--- src/rtl/edge_frame_sched_pkg.sv ---
// edge_frame_sched shared types and constants.
// State encoding, Sobel coefficient encodings and coefficient lookup.
package edge_frame_sched_pkg;

  typedef enum logic [1:0] {
    ST_IDLE  = 2'd0,
    ST_RUN   = 2'd1,
    ST_DRAIN = 2'd2,
    ST_DONE  = 2'd3
  } state_e;

  localparam logic [31:0] F_ZERO = 32'h0000_0000;
  localparam logic [31:0] F_POS1 = 32'h3F80_0000;
  localparam logic [31:0] F_POS2 = 32'h4000_0000;
  localparam logic [31:0] F_NEG1 = 32'hBF80_0000;
  localparam logic [31:0] F_NEG2 = 32'hC000_0000;

  localparam int unsigned KADDR_W = 4;

  typedef struct packed {
    logic [31:0] gx;
    logic [31:0] gy;
  } coeff_t;

  // Row-major 3x3 kernel; addresses past the window read as zero.
  function automatic coeff_t sobel_lookup(
    input logic [KADDR_W-1:0] addr
  );
    coeff_t c;
    c = '{gx: F_ZERO, gy: F_ZERO};
    case (addr)
      4'd0: c = '{gx: F_NEG1, gy: F_NEG1};
      4'd1: c = '{gx: F_ZERO, gy: F_NEG2};
      4'd2: c = '{gx: F_POS1, gy: F_NEG1};
      4'd3: c = '{gx: F_NEG2, gy: F_ZERO};
      4'd4: c = '{gx: F_ZERO, gy: F_ZERO};
      4'd5: c = '{gx: F_POS2, gy: F_ZERO};
      4'd6: c = '{gx: F_NEG1, gy: F_POS1};
      4'd7: c = '{gx: F_ZERO, gy: F_POS2};
      4'd8: c = '{gx: F_POS1, gy: F_POS1};
      default: c = '{gx: F_ZERO, gy: F_ZERO};
    endcase
    return c;
  endfunction

endpackage

--- src/rtl/edge_frame_sched_sobel_coeff_rom.sv ---
// Sobel Gx/Gy coefficient source, combinational by kernel address.
// Ports: kernel_addr in [3:0]; coeff_x, coeff_y out [31:0] IEEE-754.
module sobel_coeff_rom
  import edge_frame_sched_pkg::*;
(
  input  logic [KADDR_W-1:0] kernel_addr,
  output logic [31:0]        coeff_x,
  output logic [31:0]        coeff_y
);

  coeff_t c;

  always_comb begin
    c       = sobel_lookup(kernel_addr);
    coeff_x = c.gx;
    coeff_y = c.gy;
  end

endmodule

--- src/rtl/edge_frame_sched.sv ---
// Frame scheduler: admits one frame of windows per start, forwards
// features, supplies Sobel coefficients. Macro EDGE_BINARIZE_EN adds
// a threshold input and binarised out_data. Ports: clk, rst (sync,
// active-low), start/abort, window handshake, conv handshakes,
// kernel_addr/coeff_x/coeff_y, feature in/out, busy/frame_done/err.
module edge_frame_sched
  import edge_frame_sched_pkg::*;
#(
  parameter int WIDTH  = 640,
  parameter int HEIGHT = 480
) (
  input  logic               clk,
  input  logic               rst,
  input  logic               start,
  input  logic               abort,
  input  logic               win_valid,
  output logic               win_ready,
  output logic               conv_data_valid,
  output logic               conv_last_pixel,
  input  logic               conv_data_ready,
  input  logic [KADDR_W-1:0] kernel_addr,
  output logic [31:0]        coeff_x,
  output logic [31:0]        coeff_y,
  input  logic               feat_valid,
  input  logic [7:0]         feat_data,
  input  logic               feat_last,
  output logic               conv_result_ready,
`ifdef EDGE_BINARIZE_EN
  input  logic [7:0]         threshold,
`endif
  output logic               out_valid,
  output logic [7:0]         out_data,
  output logic               out_last,
  input  logic               out_ready,
  output logic               busy,
  output logic               frame_done,
  output logic               err
);

  localparam int NWIN  = (WIDTH - 2) * (HEIGHT - 2);
  localparam int CNT_W = $clog2(NWIN + 1);
  localparam logic [CNT_W-1:0] LAST_IDX = CNT_W'(NWIN - 1);
  localparam logic [CNT_W-1:0] CNT_ONE  = CNT_W'(1);

  state_e           state_q, state_d;
  logic [CNT_W-1:0] issued_q, issued_d;
  logic [CNT_W-1:0] received_q, received_d;
  logic             err_q, err_d;
  logic             frame_done_q, frame_done_d;

  logic             feat_path;
  logic             feat_hs;
  logic             feat_final;

  sobel_coeff_rom u_rom (
    .kernel_addr (kernel_addr),
    .coeff_x     (coeff_x),
    .coeff_y     (coeff_y)
  );

  always_ff @(posedge clk) begin
    if (!rst) begin
      state_q      <= ST_IDLE;
      issued_q     <= '0;
      received_q   <= '0;
      err_q        <= 1'b0;
      frame_done_q <= 1'b0;
    end else begin
      state_q      <= state_d;
      issued_q     <= issued_d;
      received_q   <= received_d;
      err_q        <= err_d;
      frame_done_q <= frame_done_d;
    end
  end

  // Feature path is only live while a frame is outstanding; otherwise
  // stray results are sunk so the convolution engine never stalls.
  always_comb begin
    feat_path = (state_q == ST_RUN) || (state_q == ST_DRAIN);
    out_valid = feat_path & feat_valid;
    out_last  = feat_path & feat_last;
    conv_result_ready = feat_path ? out_ready : 1'b1;
    feat_hs    = out_valid & out_ready;
    feat_final = feat_hs && (received_q == LAST_IDX);
  end

`ifdef EDGE_BINARIZE_EN
  assign out_data = (feat_data >= threshold) ? 8'hFF : 8'h00;
`else
  assign out_data = feat_data;
`endif

  always_comb begin
    state_d         = state_q;
    issued_d        = issued_q;
    received_d      = received_q;
    err_d           = err_q;
    frame_done_d    = 1'b0;
    win_ready       = 1'b0;
    conv_data_valid = 1'b0;
    conv_last_pixel = 1'b0;

    if (feat_hs) begin
      received_d = received_q + CNT_ONE;
      // feat_last must mark exactly the final feature of the frame.
      if (feat_final != feat_last) err_d = 1'b1;
    end

    case (state_q)
      ST_IDLE: begin
        issued_d   = '0;
        received_d = '0;
        if (start) begin
          state_d = ST_RUN;
          err_d   = 1'b0;
        end
      end
      ST_RUN: begin
        conv_data_valid = win_valid;
        win_ready       = win_valid & conv_data_ready;
        conv_last_pixel = (issued_q == LAST_IDX);
        if (win_ready) begin
          issued_d = issued_q + CNT_ONE;
          if (issued_q == LAST_IDX) state_d = ST_DRAIN;
        end
      end
      ST_DRAIN: begin
        if (feat_final) begin
          state_d      = ST_DONE;
          frame_done_d = 1'b1;
        end
      end
      ST_DONE: begin
        state_d = ST_IDLE;
      end
      default: state_d = ST_IDLE;
    endcase

    if (abort) begin
      state_d      = ST_IDLE;
      issued_d     = '0;
      received_d   = '0;
      err_d        = err_q;
      frame_done_d = 1'b0;
    end
  end

  assign busy       = (state_q != ST_IDLE);
  assign frame_done = frame_done_q;
  assign err        = err_q;

endmodule

--- config.mk ---
export PLATFORM = asap7
export DESIGN_NAME = edge_frame_sched
export DESIGN_NICKNAME = d
export VERILOG_FILES = /design/src/rtl/edge_frame_sched_pkg.sv /design/src/rtl/edge_frame_sched_sobel_coeff_rom.sv /design/src/rtl/edge_frame_sched.sv
export SDC_FILE = /design/constraint.sdc
export NUM_CORES = 1
export LEC_CHECK = 0
export BUFFER_PORTS_ARGS = -buffer_cell BUFx2_ASAP7_75t_R
export CAP_MARGIN = 0
export CORE_ASPECT_RATIO = 0.7
export CORE_MARGIN = 1
export CORE_UTILIZATION = 49
export CORNER = BC
export DETAILED_ROUTE_END_ITERATION = 10
export PLACE_DENSITY_LB_ADDON = 0.25
export SLEW_MARGIN = 10
export SYNTH_ARGS = -nofsm -noshare
export SYNTH_HDL_FRONTEND = slang
export SYNTH_SLANG_ARGS = --single-unit
--- constraint.sdc ---
# times in ps, capacitances in fF
create_clock -name clk -period 530 [get_ports clk]
set_input_delay 26.5 -clock clk [delete_from_list [all_inputs] [get_ports clk]]
set_output_delay 26.5 -clock clk [all_outputs]
set_load 1 [all_outputs]
--- asap7_excerpts/config.mk ---
# From asap7/config.mk (excerpt)
# A value set with ?= is a default, which the design's own settings replace.
export DONT_USE_CELLS          = *x1p*_ASAP7* *xp*_ASAP7*
export DONT_USE_CELLS          += SDF* ICG*
export IO_PLACER_H             ?= M4
export IO_PLACER_V             ?= M5
export MIN_ROUTING_LAYER       ?= M2
export MIN_CLK_ROUTING_LAYER   ?= M4
export MAX_ROUTING_LAYER       ?= M7
--- asap7_excerpts/tech.lef ---
# From asap7/lef/asap7_tech_1x_201209.lef (excerpt)
LAYER M2
  TYPE ROUTING ;
  DIRECTION HORIZONTAL ;
  WIDTH 0.018 ;
  PITCH 0.045 0.036 ;
END M2
LAYER M3
  TYPE ROUTING ;
  DIRECTION VERTICAL ;
  PITCH 0.036 ;
  WIDTH 0.018 ;
END M3
LAYER M4
  TYPE ROUTING ;
  DIRECTION HORIZONTAL ;
  PITCH 0.048 ;
  WIDTH 0.024 ;
END M4
LAYER M5
  TYPE ROUTING ;
  DIRECTION VERTICAL ;
  PITCH 0.048 ;
  WIDTH 0.024 ;
END M5
LAYER M6
  TYPE ROUTING ;
  DIRECTION HORIZONTAL ;
  PITCH 0.064 ;
  WIDTH 0.032 ;
END M6
LAYER M7
  TYPE ROUTING ;
  DIRECTION VERTICAL ;
  PITCH 0.064 ;
  WIDTH 0.032 ;
  TYPE ROUTING ;
  DIRECTION VERTICAL ;
END M7
# From asap7/lef/asap7sc7p5t_28_R_1x_220121a.lef (excerpt)
SITE asap7sc7p5t
  CLASS CORE ;
  SIZE 0.054 BY 0.270 ;
END asap7sc7p5t
--- asap7_excerpts/setRC.tcl ---
# From asap7/setRC.tcl (excerpt)
# kohm/um and fF/um, for estimates until the routed wires are extracted.
set_layer_rc -layer M2 -resistance 4.62311E-02 -capacitance 1.84542E-01
set_layer_rc -layer M3 -resistance 3.63251E-02 -capacitance 1.53955E-01
set_layer_rc -layer M4 -resistance 2.03083E-02 -capacitance 1.89434E-01
set_layer_rc -layer M5 -resistance 1.93005E-02 -capacitance 1.71593E-01
set_layer_rc -layer M6 -resistance 1.18619E-02 -capacitance 1.76146E-01
set_layer_rc -layer M7 -resistance 1.25311E-02 -capacitance 1.47030E-01
set_wire_rc -signal -resistance 3.23151E-02 -capacitance 1.73323E-01
set_wire_rc -clock -resistance 5.13971E-02 -capacitance 1.44549E-01
--- asap7_excerpts/cells.lib ---
/* Parts of the Liberty data used for synthesis and timing (excerpt, values as in the source). It
   holds, for a selection of cell families, the type with the most total area after synthesis of run
   1. Some cells of the worst setup path after layout of run 1 are included. Delay tables are given
   for some arcs of that path. Units and nominal conditions, the same in each file, are given once.
   Other cells, attributes and tables are omitted. */
/* asap7/lib/NLDM/asap7sc7p5t_INVBUF_RVT_FF_nldm_220122.lib.gz */
library (asap7sc7p5t_INVBUF_RVT_FF_nldm_211120) {
  delay_model : table_lookup;
  capacitive_load_unit (1,ff);
  leakage_power_unit : "1pW";
  time_unit : "1ps";
  voltage_unit : "1V";
  nom_temperature : 0;
  nom_voltage : 0.77;
  operating_conditions (PVT_0P77V_0C) {
    process : 1;
    temperature : 0;
    voltage : 0.77;
  }
  lu_table_template (delay_template_7x7_x1) {
    variable_1 : input_net_transition;
    variable_2 : total_output_net_capacitance;
  }
  cell (BUFx2_ASAP7_75t_R) {
    area : 0.0729;
    leakage_power () {
      value : 86.9786;
    }
    pin (Y) {
      direction : output;
      function : "A";
    }
    pin (A) {
      direction : input;
      capacitance : 0.577042;
      rise_capacitance : 0.577042;
      fall_capacitance : 0.576706;
    }
  }
  cell (INVx1_ASAP7_75t_R) {
    area : 0.04374;
    pin (Y) {
      direction : output;
      function : "!A";
      timing () {
        related_pin : "A";
        timing_sense : negative_unate;
        timing_type : combinational;
        cell_fall (delay_template_7x7_x1) {
          index_1 ("5, 10, 20, 40, 80, 160, 320");
          index_2 ("0.72, 1.44, 2.88, 5.76, 11.52, 23.04, 46.08");
          values ( \
            "4.69356, 6.37879, 9.72935, 16.3992, 29.7051, 56.2699, 109.458", \
            "5.91043, 7.93671, 11.3697, 17.9746, 31.2557, 57.8164, 110.967", \
            "7.4414, 10.1602, 14.3589, 21.2492, 34.4354, 61.0358, 114.182", \
            "9.35102, 13.0167, 18.6943, 27.2499, 40.9069, 67.4718, 120.526", \
            "11.6061, 16.525, 24.021, 35.6269, 53.035, 80.1167, 133.667", \
            "14.0438, 20.6049, 30.6629, 45.8437, 69.4384, 104.651, 159.314", \
            "15.9662, 24.7547, 38.2493, 58.9832, 90.5531, 137.12, 207.424" \
          );
        }
      }
    }
    pin (A) {
      direction : input;
      capacitance : 0.683716;
      rise_capacitance : 0.683678;
      fall_capacitance : 0.683716;
    }
  }
}
/* asap7/lib/NLDM/asap7sc7p5t_OA_RVT_FF_nldm_211120.lib.gz */
library (asap7sc7p5t_OA_RVT_FF_nldm_211120) {
  cell (OA21x2_ASAP7_75t_R) {
    area : 0.10206;
    leakage_power () {
      value : 118.393;
    }
    pin (Y) {
      direction : output;
      function : "(A1 * B) + (A2 * B)";
    }
    pin (A1) {
      direction : input;
      capacitance : 0.618357;
      rise_capacitance : 0.61012;
      fall_capacitance : 0.618357;
    }
    pin (A2) {
      direction : input;
      capacitance : 0.64849;
      rise_capacitance : 0.64849;
      fall_capacitance : 0.648421;
    }
    pin (B) {
      direction : input;
      capacitance : 0.636321;
      rise_capacitance : 0.636321;
      fall_capacitance : 0.629252;
    }
  }
}
/* asap7/lib/NLDM/asap7sc7p5t_SIMPLE_RVT_FF_nldm_211120.lib.gz */
library (asap7sc7p5t_SIMPLE_RVT_FF_nldm_250407) {
  lu_table_template (delay_template_7x7) {
    variable_1 : input_net_transition;
    variable_2 : total_output_net_capacitance;
  }
  cell (AND2x2_ASAP7_75t_R) {
    area : 0.08748;
    cell_leakage_power : 91.3895;
    leakage_power () {
      value : 91.3895;
    }
    pin (Y) {
      direction : output;
      function : "(A * B)";
    }
    pin (A) {
      direction : input;
      capacitance : 0.565527;
      rise_capacitance : 0.565527;
      fall_capacitance : 0.554236;
    }
    pin (B) {
      direction : input;
      capacitance : 0.577011;
      rise_capacitance : 0.576139;
      fall_capacitance : 0.577011;
    }
  }
  cell (NAND3x1_ASAP7_75t_R) {
    area : 0.16038;
    pin (Y) {
      direction : output;
      function : "(!A) + (!B) + (!C)";
      timing () {
        related_pin : "A";
        timing_sense : negative_unate;
        timing_type : combinational;
        cell_rise (delay_template_7x7) {
          index_1 ("5, 10, 20, 40, 80, 160, 320");
          index_2 ("0.72, 1.44, 2.88, 5.76, 11.52, 23.04, 46.08");
          values ( \
            "7.12961, 9.28674, 13.3664, 21.1675, 36.4305, 66.7343, 127.234", \
            "8.72899, 10.8343, 14.9172, 22.7867, 38.1283, 68.4893, 129.019", \
            "11.1919, 13.8669, 18.2093, 26.0992, 41.4956, 71.9561, 132.534", \
            "14.7761, 18.2424, 23.8799, 32.908, 48.3704, 78.898, 139.546", \
            "20.2389, 24.7138, 32.1917, 43.9108, 62.196, 92.8937, 153.411", \
            "28.9161, 34.7815, 44.5006, 59.8166, 83.8355, 120.64, 181.924", \
            "43.3181, 50.9037, 63.4919, 83.7438, 115.192, 163.625, 237.752" \
          );
        }
      }
    }
    pin (A) {
      direction : input;
      capacitance : 1.42068;
      rise_capacitance : 1.41627;
      fall_capacitance : 1.42068;
    }
    pin (B) {
      direction : input;
      capacitance : 1.38196;
      rise_capacitance : 1.38196;
      fall_capacitance : 1.33708;
    }
    pin (C) {
      direction : input;
      capacitance : 1.33341;
      rise_capacitance : 1.33341;
      fall_capacitance : 1.28371;
    }
  }
}
/* asap7/lib/NLDM/asap7sc7p5t_SEQ_RVT_FF_nldm_220123.lib */
library (asap7sc7p5t_SEQ_RVT_FF_nldm_220123) {
  lu_table_template (delay_template_7x7) {
    variable_1 : input_net_transition;
    variable_2 : total_output_net_capacitance;
  }
  cell (DFFHQNx1_ASAP7_75t_R) {
    area : 0.2916;
    leakage_power () {
      value : 150.698;
    }
    pin (QN) {
      direction : output;
      function : "IQN";
      timing () {
        related_pin : "CLK";
        timing_sense : non_unate;
        timing_type : rising_edge;
        cell_rise (delay_template_7x7) {
          index_1 ("5, 10, 20, 40, 80, 160, 320");
          index_2 ("0.72, 1.44, 2.88, 5.76, 11.52, 23.04, 46.08");
          values ( \
            "33.7549, 37.0862, 42.5329, 51.6495, 67.6078, 98.0141, 158.312", \
            "35.3278, 38.6193, 44.0722, 53.2093, 69.1807, 99.5755, 159.863", \
            "37.8917, 41.225, 46.6707, 55.7888, 71.7458, 102.15, 162.447", \
            "41.5975, 44.9369, 50.3807, 59.4977, 75.4545, 105.863, 166.15", \
            "46.4214, 49.7606, 55.2055, 64.3239, 80.2705, 110.691, 170.977", \
            "52.6827, 56.0193, 61.4665, 70.5944, 86.5556, 116.977, 177.287", \
            "60.1412, 63.481, 68.9239, 78.0464, 94.0076, 124.42, 184.711" \
          );
        }
      }
    }
    pin (CLK) {
      direction : input;
      capacitance : 0.52201;
      rise_capacitance : 0.517449;
      fall_capacitance : 0.52201;
    }
    pin (D) {
      direction : input;
      capacitance : 0.62135;
      rise_capacitance : 0.62135;
      fall_capacitance : 0.619256;
    }
    ff (IQN,IQNN) {
      clocked_on : "CLK";
      next_state : "!D";
    }
  }
}
# The excerpt's cells in the synthesized netlist of run 1
# lib_cell n total_area_um2
set synth_cell_usage {}
lappend synth_cell_usage {DFFHQNx1 42 12.247}
lappend synth_cell_usage {BUFx2 73 5.322}
lappend synth_cell_usage {AND2x2 22 1.925}
lappend synth_cell_usage {OA21x2 18 1.837}
lappend synth_cell_usage {INVx1 40 1.750}
lappend synth_cell_usage {NAND3x1 2 0.321}
lappend synth_cell_usage {{types not in the excerpt (22)} 152 16.417}
lappend synth_cell_usage {{all cells} 349 39.818}

# Cell delays on the worst setup path of the routed design of run 1
# Loads are pin plus wire capacitance. Wire resistance can move a delay away from a plain table lookup.
dict set report layout_launch {
  path_kind {reg2out}
  launch_clock_arrival_ps 41.4
}
# lib_cell arc edge_in_out input_wire_delay_ps input_slew_ps fanout load_fF arc_delay_ps t_out_ps
set layout_arcs {}
lappend layout_arcs {DFFHQNx1 {CLK to QN} {rise to rise} 0.0 18.0 8 8.56 62.7 104.1}
lappend layout_arcs {INVx1 {A to Y} {rise to fall} 0.6 60.1 4 3.79 24.4 129.1}
lappend layout_arcs {NAND3x1 {A to Y} {fall to rise} 0.4 32.7 3 2.91 21.8 151.2}
lappend layout_arcs {INVx1 {A to Y} {rise to fall} 0.3 32.9 16 11.96 38.7 190.2}
lappend layout_arcs {BUFx2 {A to Y} {fall to fall} 1.3 66.6 1 1.13 26.8 218.2}
dict set report layout_path_end {
  arrival_ps 218.3
  t_required_ps 503.5
  slack_ps 285.2
}

==> results of run 1 <==
critical path, cell delays in order, from the launching register on:
cell	delay, ps
DFFHQNx1	63
INVx1	24
NAND3x1	22
INVx1	39
BUFx2	27
sequential cells by signal, summed over array words and instances (netlist names):
name,flops
frame_done,1
state_q,2
received_q,19
err,1
issued_q,19
per-stage QoR:
| stage | setup slack [ps] | cells | hold slack, ps | utilization (%) | instance area (µm²) |
|---|---|---|---|---|---|
| 3_5_place_dp | 296 | 411 | 49.2 | 51.6 | 40.4 |
| 3_3_place_gp | 299 | 411 | 47.7 | 51.6 | 40.4 |
| 2_1_floorplan | 319 | 394 | 40.4 | - | 41.8 |
| 5_1_grt | 275 | 419 | 7.41 | 52.8 | 41.4 |
| 4_1_cts | 285 | 419 | 7.93 | 52.8 | 41.4 |
| 6_report | 285 | 419 | 8.38 | 52.8 | 41.4 |
power breakdown:
part	switching, W	internal [W]
clock network	0.0000397	0.0000423
registers	0.000000812	0.000119
logic	0.0000135	0.00000998
total	0.0000540	0.000171
worst max path at each step:
stage | end | startpoint | slack (ps) | depth (start not counted)
after floorplan | issued_q[14] | issued_q[2] | 319 | 5
after global placement | received_q[18] | state_q[1] | 299 | 5
after detailed placement | received_q[18] | state_q[1] | 296 | 5
after CTS | win_ready | state_q[0] | 285 | 4
after global routing | win_ready | state_q[0] | 275 | 4
final | win_ready | state_q[0] | 285 | 4
layer usage:
metal | wire (µm) | track usage (%)
M4 | 90 | 3.00
M5 | 27 | 2.56
M2 | 321 | 18.4
M3 | 261 | 10.7
M7 | 0 | 0
M6 | 0 | 0.106
logic make-up after synthesis:
family / count (synthesis)
AO/OA/AOI/OAI: 40
XOR/XNOR: 21
buffers and inverters: 116
flip-flops: 42
other: 1
AND/OR/NAND/NOR: 129
cells in the mapped netlist:
master / n
AOI211x1: 2
OA211x2: 5
XNOR2x2: 10
AND2x2: 22
AND4x1: 12
OR4x1: 15
OR2x2: 4
NOR2x1: 11
DFFHQNx1: 42
BUFx6f: 3
XNOR2x1: 1
XOR2x2: 10
OR5x1: 6
AND3x1: 20
AOI21x1: 2
BUFx2: 73
AND5x1: 6
NAND2x1: 9
OR3x1: 21
NAND3x1: 2
OA22x2: 1
AO21x1: 7
OA21x2: 18
INVx1: 40
OAI21x1: 4
AND3x2: 1
TIELOx1: 1
OA31x2: 1
layout make-up:
cell class                 instances  area (µm²)  area share (%)
tie                               46        2.01            4.86
inverter                          40        1.75            4.23
clock buffer                       8       0.933            2.26
sequential                        42        12.2            29.6
multi-input combinational        190        20.0            48.4
tap                               54        1.57            3.81
timing repair buffer              39        2.84            6.87
==> impl_metrics.ini, run 1 <==
[worst_setup_path]
end_kind = output port
reg2reg_depth = 5
crit_fanout = 16
crit_type = reg -> out
critPathRequiredTime_ps = 503
critPathLaunchType = flop
r2r_slack_ps = 297
worst_r2r_startpoint = state_q[1]
worst_ep_arrival_time_ps = 218
r2r-end = received_q[18]

[clock_tree]
cts_sinks = 42
cts_hold_buf = 0
path_clk_slew_ps = 18
clk_latency_ps = 43
htree_levels = 2
cts_made_buffers = 5
cts_root_buf = BUFx4
cts_buffer_depth = 2
cts_resized = 0
post-cts-setup-buffers = 0
cts_tree = built

[floorplanning]
core-area_um2 = 78.3
fp.dieArea_um2 = 122
row_count = 27
start_util_pct = 50.8
die_h_um = 9.54
num_io_pins = 102
die_w_um = 12.8

[logic_synthesis]
synth_top_area_cell = DFFHQNx1
synth_xor_area_share_pct = 8.50
ys_seq_area_share_pct = 30.8
synth.cell_area_um2 = 39.8
yosysWarningCount = 1
synth_cells = 349
synth.avg_cell_area_um2 = 0.114
ys_types = 28
synth_top_area_share_pct = 30.8
synth_area_leaders = DFFHQNx1 (31%), BUFx2 (13%), AND2x2 (4.8%)
synth_compound_area_share_pct = 11.2
synth-simple-area-share_pct = 30.6
synth_comb_area_leader = simple AND/OR/NAND/NOR gates
synth-seq-cells = 42
post_synth_fa_ha_maj_area_fraction_pct = 0

[sta]
timing.setup.tns_ps = 0
tightest_slew_ps = 145
final_hold_viol_count = 0
final-max-slew-violation-count = 0
setup_violations = 0
max_freq_ghz = 4.08
slew_headroom_pct = 54.8
fin_crit_sh_pct = 46.2
clock_skew_ps = 2.66
period_minus_slack_ps = 245
rsz0062_at_grt = no

[power]
power.leakage_nw = 24.5
powerDensity_nw_per_um2 = 5450
vdd_drop_max_mv = 2.65
p_total_w = 0.000225

[cells_and_area]
diodes = 0
layout_common_cells = TIELOx1 (46), DFFHQNx1 (42), INVx1 (40), BUFx2 (40), AND2x2 (22)
final_common_cell = TIELOx1
final_nets = 385
fill_cells = 420
drive_above_1_share_pct = 32.6
synthToLayoutAreaGrowth_pct = 3.92

[global_route]
grt_pass1_vias = 2470
grt_start_max_net_pins = 29
grt_overflow_total = 0
grt.total_usage_pct = 7.04
grt_first_pass_wirelength_mm = 1.13

[run_status]
status = complete, no violations

[route]
drc = 0
drtAntennaViolNets = 0
num_vias = 2713
drt-total-wl_um = 702
firstDrtPassIters = 3
routedWlPerCell_um = 1.68
avgViaCountPerCell = 6.47
first_iter_violations = 52

[worst_hold_path]
min_path_cells = 2
worstHoldStart = rst
min_to = err
hold_class = in -> reg

[place]
portBuffers = 39
routabilityCongestion = 0.538
place_hpwl_um = 547

[job]
cap_violations = 0
No activity file was read; power rests on OpenSTA's default activity.
==> inputs of run 2 (changes only) <==
- clock period: 530 -> 250 ps (I/O delays scaled with it)
==> run 2 against run 1 <==
Against the previous run: critical endpoint unchanged; largest power group unchanged; critical path type unchanged; die area is the same; global-route usage barely moved; first-iteration DRC count decreased by 7.7%.
==> impl_metrics.ini, run 2 (synthesis results as in run 1) <==
[route]
routedWlPerCell_um = 1.65
drtAntennaViolNets = 0
drc = 0
first_iter_violations = 48
drt-total-wl_um = 704
avgViaCountPerCell = 6.49
firstDrtPassIters = 3
num_vias = 2766

[worst_setup_path]
crit_type = reg -> out
worst_ep_arrival_time_ps = 208
critPathLaunchType = flop
crit_fanout = 16
crit_start = state_q[0]
worst_r2r_startpoint = issued_q[1]
end_kind = output port
reg2reg_depth = 5
critPathRequiredTime_ps = 238

[global_route]
use_m4_pct = 3.62
grt_busiest_layer = M2
grt_overflow_total = 0
grt_first_pass_wirelength_mm = 1.13
grt.total_usage_pct = 7.04
grt_pass1_vias = 2491
use_m3_pct = 10.3
grt_util_m2_pct = 18.6
grt_start_max_net_pins = 29

[floorplanning]
start_util_pct = 50.8
die_h_um = 9.54
die_w_um = 12.8
row_count = 27
fp.dieArea_um2 = 122
core-area_um2 = 78.3
num_io_pins = 102

[sta]
final_hold_viol_count = 0
worst_hold_slack_ps = 4.10
slew_headroom_pct = 75.6
setup_violations = 0
period_minus_slack_ps = 220
fin_crit_sh_pct = 88.2
max_freq_ghz = 4.54
rsz0062_at_grt = no
timing.setup.tns_ps = 0
tightest_slew_ps = 78.0
final-max-slew-violation-count = 0
clock_skew_ps = 3.14

[cells_and_area]
synthToLayoutAreaGrowth_pct = 6.26
layout_common_cells = TIELOx1 (46), DFFHQNx1 (42), BUFx2 (41)
drive_above_1_share_pct = 33.9
final_nets = 392
top_regs = issued_q (19), received_q (19), state_q (2)
final_common_cell = TIELOx1
final_core_util_pct = 54.0
fill_cells = 410
diodes = 0

[clock_tree]
clk_latency_ps = 43
post-cts-setup-buffers = 0
cts_tree = built
path_clk_slew_ps = 20
htree_levels = 2
cts_buffer_depth = 2
cts_sinks = 42
cts_made_buffers = 5
cts_resized = 0
cts_root_buf = BUFx4

[worst_hold_path]
hold_class = in -> reg
worstHoldStart = out_ready
min_path_cells = 4

[power]
powerDensity_nw_per_um2 = 12500
p_total_w = 0.000529
vdd_drop_max_mv = 7.29
power.leakage_nw = 25.6

[place]
place_hpwl_um = 556
routabilityCongestion = 0.558
portBuffers = 39

[job]
cap_violations = 0

[run_status]
status = complete, no violations
-- run 2: repair_timing --
action                                  in CTS  in global routing
hold endpoints to repair                     2                  0
endpoints found under the setup margin       0                  0
hold buffers                                 2                  0
-- run 2: worst paths after layout --
kind / slack [ps] / endpoint
setup / recovery: 30 / win_ready
hold / removal: 4 / received_q[0]
setup reg to reg: 36 / issued_q[14]
hold reg to reg: 49 / received_q[17]
-- run 2: metrics by stage --
stage	instance area (µm²)	worst slack, ps	std cells
after detailed placement	40.9	33.6	416
after global placement	40.9	35.7	416
final	42.3	29.5	426
after floorplan	41.8	39.1	394
after global routing	42.3	22.1	426
after CTS	42.3	30.3	426
-- run 2: worst max-delay path: stages (launching register included) --
cell and delay, ps:
DFFHQNx1 45, BUFx3 22, INVx1 16, NAND3x1 18
INVx1 36, BUFx2 27
-- run 2: power breakdown --
part	switching, W	internal (W)
combinational	0.0000300	0.0000224
clock	0.0000928	0.000131
sequential	0.000000596	0.000252
-- run 2: cell type report --
class | instances | area, µm² | share of cell area (%)
well taps | 54 | 1.57 | 3.72
repair buffers | 46 | 3.43 | 8.10
tie cells | 46 | 2.01 | 4.76
inverters | 40 | 1.75 | 4.14
clock inverters | 1 | 0.102 | 0.241
clock buffers | 7 | 1.18 | 2.79
multi-input cells | 190 | 20.0 | 47.3
flip-flops and latches | 42 | 12.2 | 28.9
-- run 2: routing by layer --
metal | part of all wire [%] | vias up | routed length [µm]
M2 | 45 | 1418 | 316
M3 | 35 | 200 | 248
M5 | 3.7 | 4 | 26
M7 | 0 | - | 0
M1 | - | 1108 | -
M6 | 0 | 0 | 0
M4 | 16 | 36 | 112
==> inputs of run 3 (changes only) <==
- CORE_UTILIZATION: 49 -> 47
- clock period: 250 -> 182 ps (I/O delays scaled with it)
==> run 3 against run 2 <==
Against the previous run: the flow now finishes with violations (setup timing); first-iteration DRC count decreased by 29%; cell count increased by 16%; critical path depth unchanged; register-to-register slack got worse by 47 ps; sequential cell count unchanged; count of clock-buffer cells in the layout unchanged; final area increased by 15%; sequential share of layout area decreased by 3.8 points; utilization increased by 4.9 points; critical endpoint is now conv_last_pixel.
==> impl_metrics.ini, run 3 (synthesis results as in run 1) <==
[route]
num_vias = 3001
drtAntennaViolNets = 0
dr_wl_m4_um = 106
drt-total-wl_um = 776
dr_wl_m3_um = 308
wl_m2_um = 331
drc = 0
routedWlPerCell_um = 1.57
firstDrtPassIters = 4
first_iter_violations = 34
avgViaCountPerCell = 6.06

[cells_and_area]
top_regs = issued_q (19), received_q (19), state_q (2)
ff_latch_area_um2 = 12.2
synthToLayoutAreaGrowth_pct = 22.5
drive_above_1_share_pct = 46.9
final_core_util_pct = 58.9
multi_input_area_um2 = 20.1
fill_cells = 460
diodes = 0
layout_common_cells = BUFx3 (67), TIELOx1 (46), DFFHQNx1 (42)
final_common_cell = BUFx3
final_nets = 459

[clock_tree]
cts_tree = built
cts_sinks = 42
path_clk_slew_ps = 20
cts_made_buffers = 5
cts_root_buf = BUFx4
clk_latency_ps = 43
htree_levels = 2
cts_buffer_depth = 2

[worst_setup_path]
crit_type = reg -> out
critPathRequiredTime_ps = 173
critPathLaunchType = flop
r2r_slack_ps = -11
worst_r2r_startpoint = issued_q[4]
r2r-end = issued_q[14]
crit_fanout = 3
reg2reg_depth = 5
worst_ep_arrival_time_ps = 190
end_kind = output port

[sta]
fin_crit_sh_pct = 109
slew_headroom_pct = 87.4
final_hold_viol_count = 0
period_minus_slack_ps = 199
timing.setup.tns_ps = -76.8
max_freq_ghz = 5.03
final-max-slew-violation-count = 0
setup_violations = 15
clock_skew_ps = 3.01
tightest_slew_ps = 40.2
rsz0062_at_grt = yes
layout_setup_ws_ps = -16.9

[worst_hold_path]
worstHoldStart = abort
hold_class = in -> reg
min_to = err
min_path_cells = 3

[run_status]
status = finished with violations
failed_checks = setup timing

[power]
power.leakage_nw = 36.2
vdd_drop_max_mv = 7.81
powerDensity_nw_per_um2 = 14500

[global_route]
grt_start_max_net_pins = 29
grt_pass1_vias = 2811
grt_first_pass_wirelength_mm = 1.24
grt_overflow_total = 0
grt.total_usage_pct = 7.34

[place]
portBuffers = 39
routabilityCongestion = 0.573
place_hpwl_um = 608
pre_cts_ws_ps = -16.5

[floorplanning]
die_h_um = 9.70
fp.dieArea_um2 = 126
row_count = 28
start_util_pct = 48.0
die_w_um = 13.0
num_io_pins = 102
core-area_um2 = 82.9

[job]
cap_violations = 0
[run 3: changes by cell type in the layout (fill, tap and decap cells not counted), moves of 2 or more]
cell,before,now
BUFx6f,0,8
OR3x2,0,4
OR4x1,15,13
INVx2,0,4
BUFx3,5,67
BUFx2,41,39
OR4x2,0,2
INVx1,40,33
OR3x1,21,17
INVx3,0,4
[run 3: final cells by class]
type | count | share of cell area (%)
repair buffers | 113 | 20.1
well taps | 56 | 3.35
clock buffers | 7 | 2.09
inverters | 40 | 3.89
flip-flops and latches | 42 | 25.1
tie cells | 46 | 4.12
clock inverters | 1 | 0.149
multi-input cells | 190 | 41.2
[run 3: metal layers]
metal | GRT usage, % | vias to the layer above
M5 | 2.49 | 4
M6 | 0.105 | 0
M1 | - | 1243
M7 | 0 | -
M4 | 3.23 | 50
M2 | 18.8 | 1526
M3 | 11.8 | 178
[run 3: worst max path at each step]
stage	from	to	slack (ps)
detailed placement	issued_q[3]	issued_q[14]	-17
finish	issued_q[14]	conv_last_pixel	-17
global route	issued_q[10]	conv_last_pixel	-25
global placement	issued_q[4]	issued_q[14]	-15
floorplan	issued_q[0]	issued_q[14]	-28
CTS	issued_q[10]	conv_last_pixel	-18
[run 3: worst max-delay path, stage by stage, from the launching register on]
cell and delay [ps]:
DFFHQNx1 43, BUFx3 18, AND4x1 21, AND4x1 22
AND5x1 31, BUFx3 14
[run 3: stage by stage]
stage               total power (W)  hold WS (ps)  cell area (µm²)  cells
CTS                        0.000705          1.59             47.9    487
floorplan                  0.000441          23.0             41.9    394
finish                     0.000709          2.50             48.8    495
global placement           0.000440          18.2             45.3    465
detailed placement         0.000440          18.2             45.3    465
global route               0.000726          1.81             48.8    495
[run 3: timing repair]
action / 4_1_cts / 5_1_grt
endpoints found under the hold margin: 2 / 0
setup endpoints to repair: 24 / 25
hold buffers: 2 / 0
pin swaps: 21 / 12
resized for setup: 13 / 7
setup buffers: 12 / 8
[run 3: power breakdown]
part	internal (W)	switching [W]	total [W]
Clock	0.000149	0.000120	0.000269
Combinational	0.0000464	0.0000463	0.0000928
Sequential	0.000347	0.000000585	0.000347
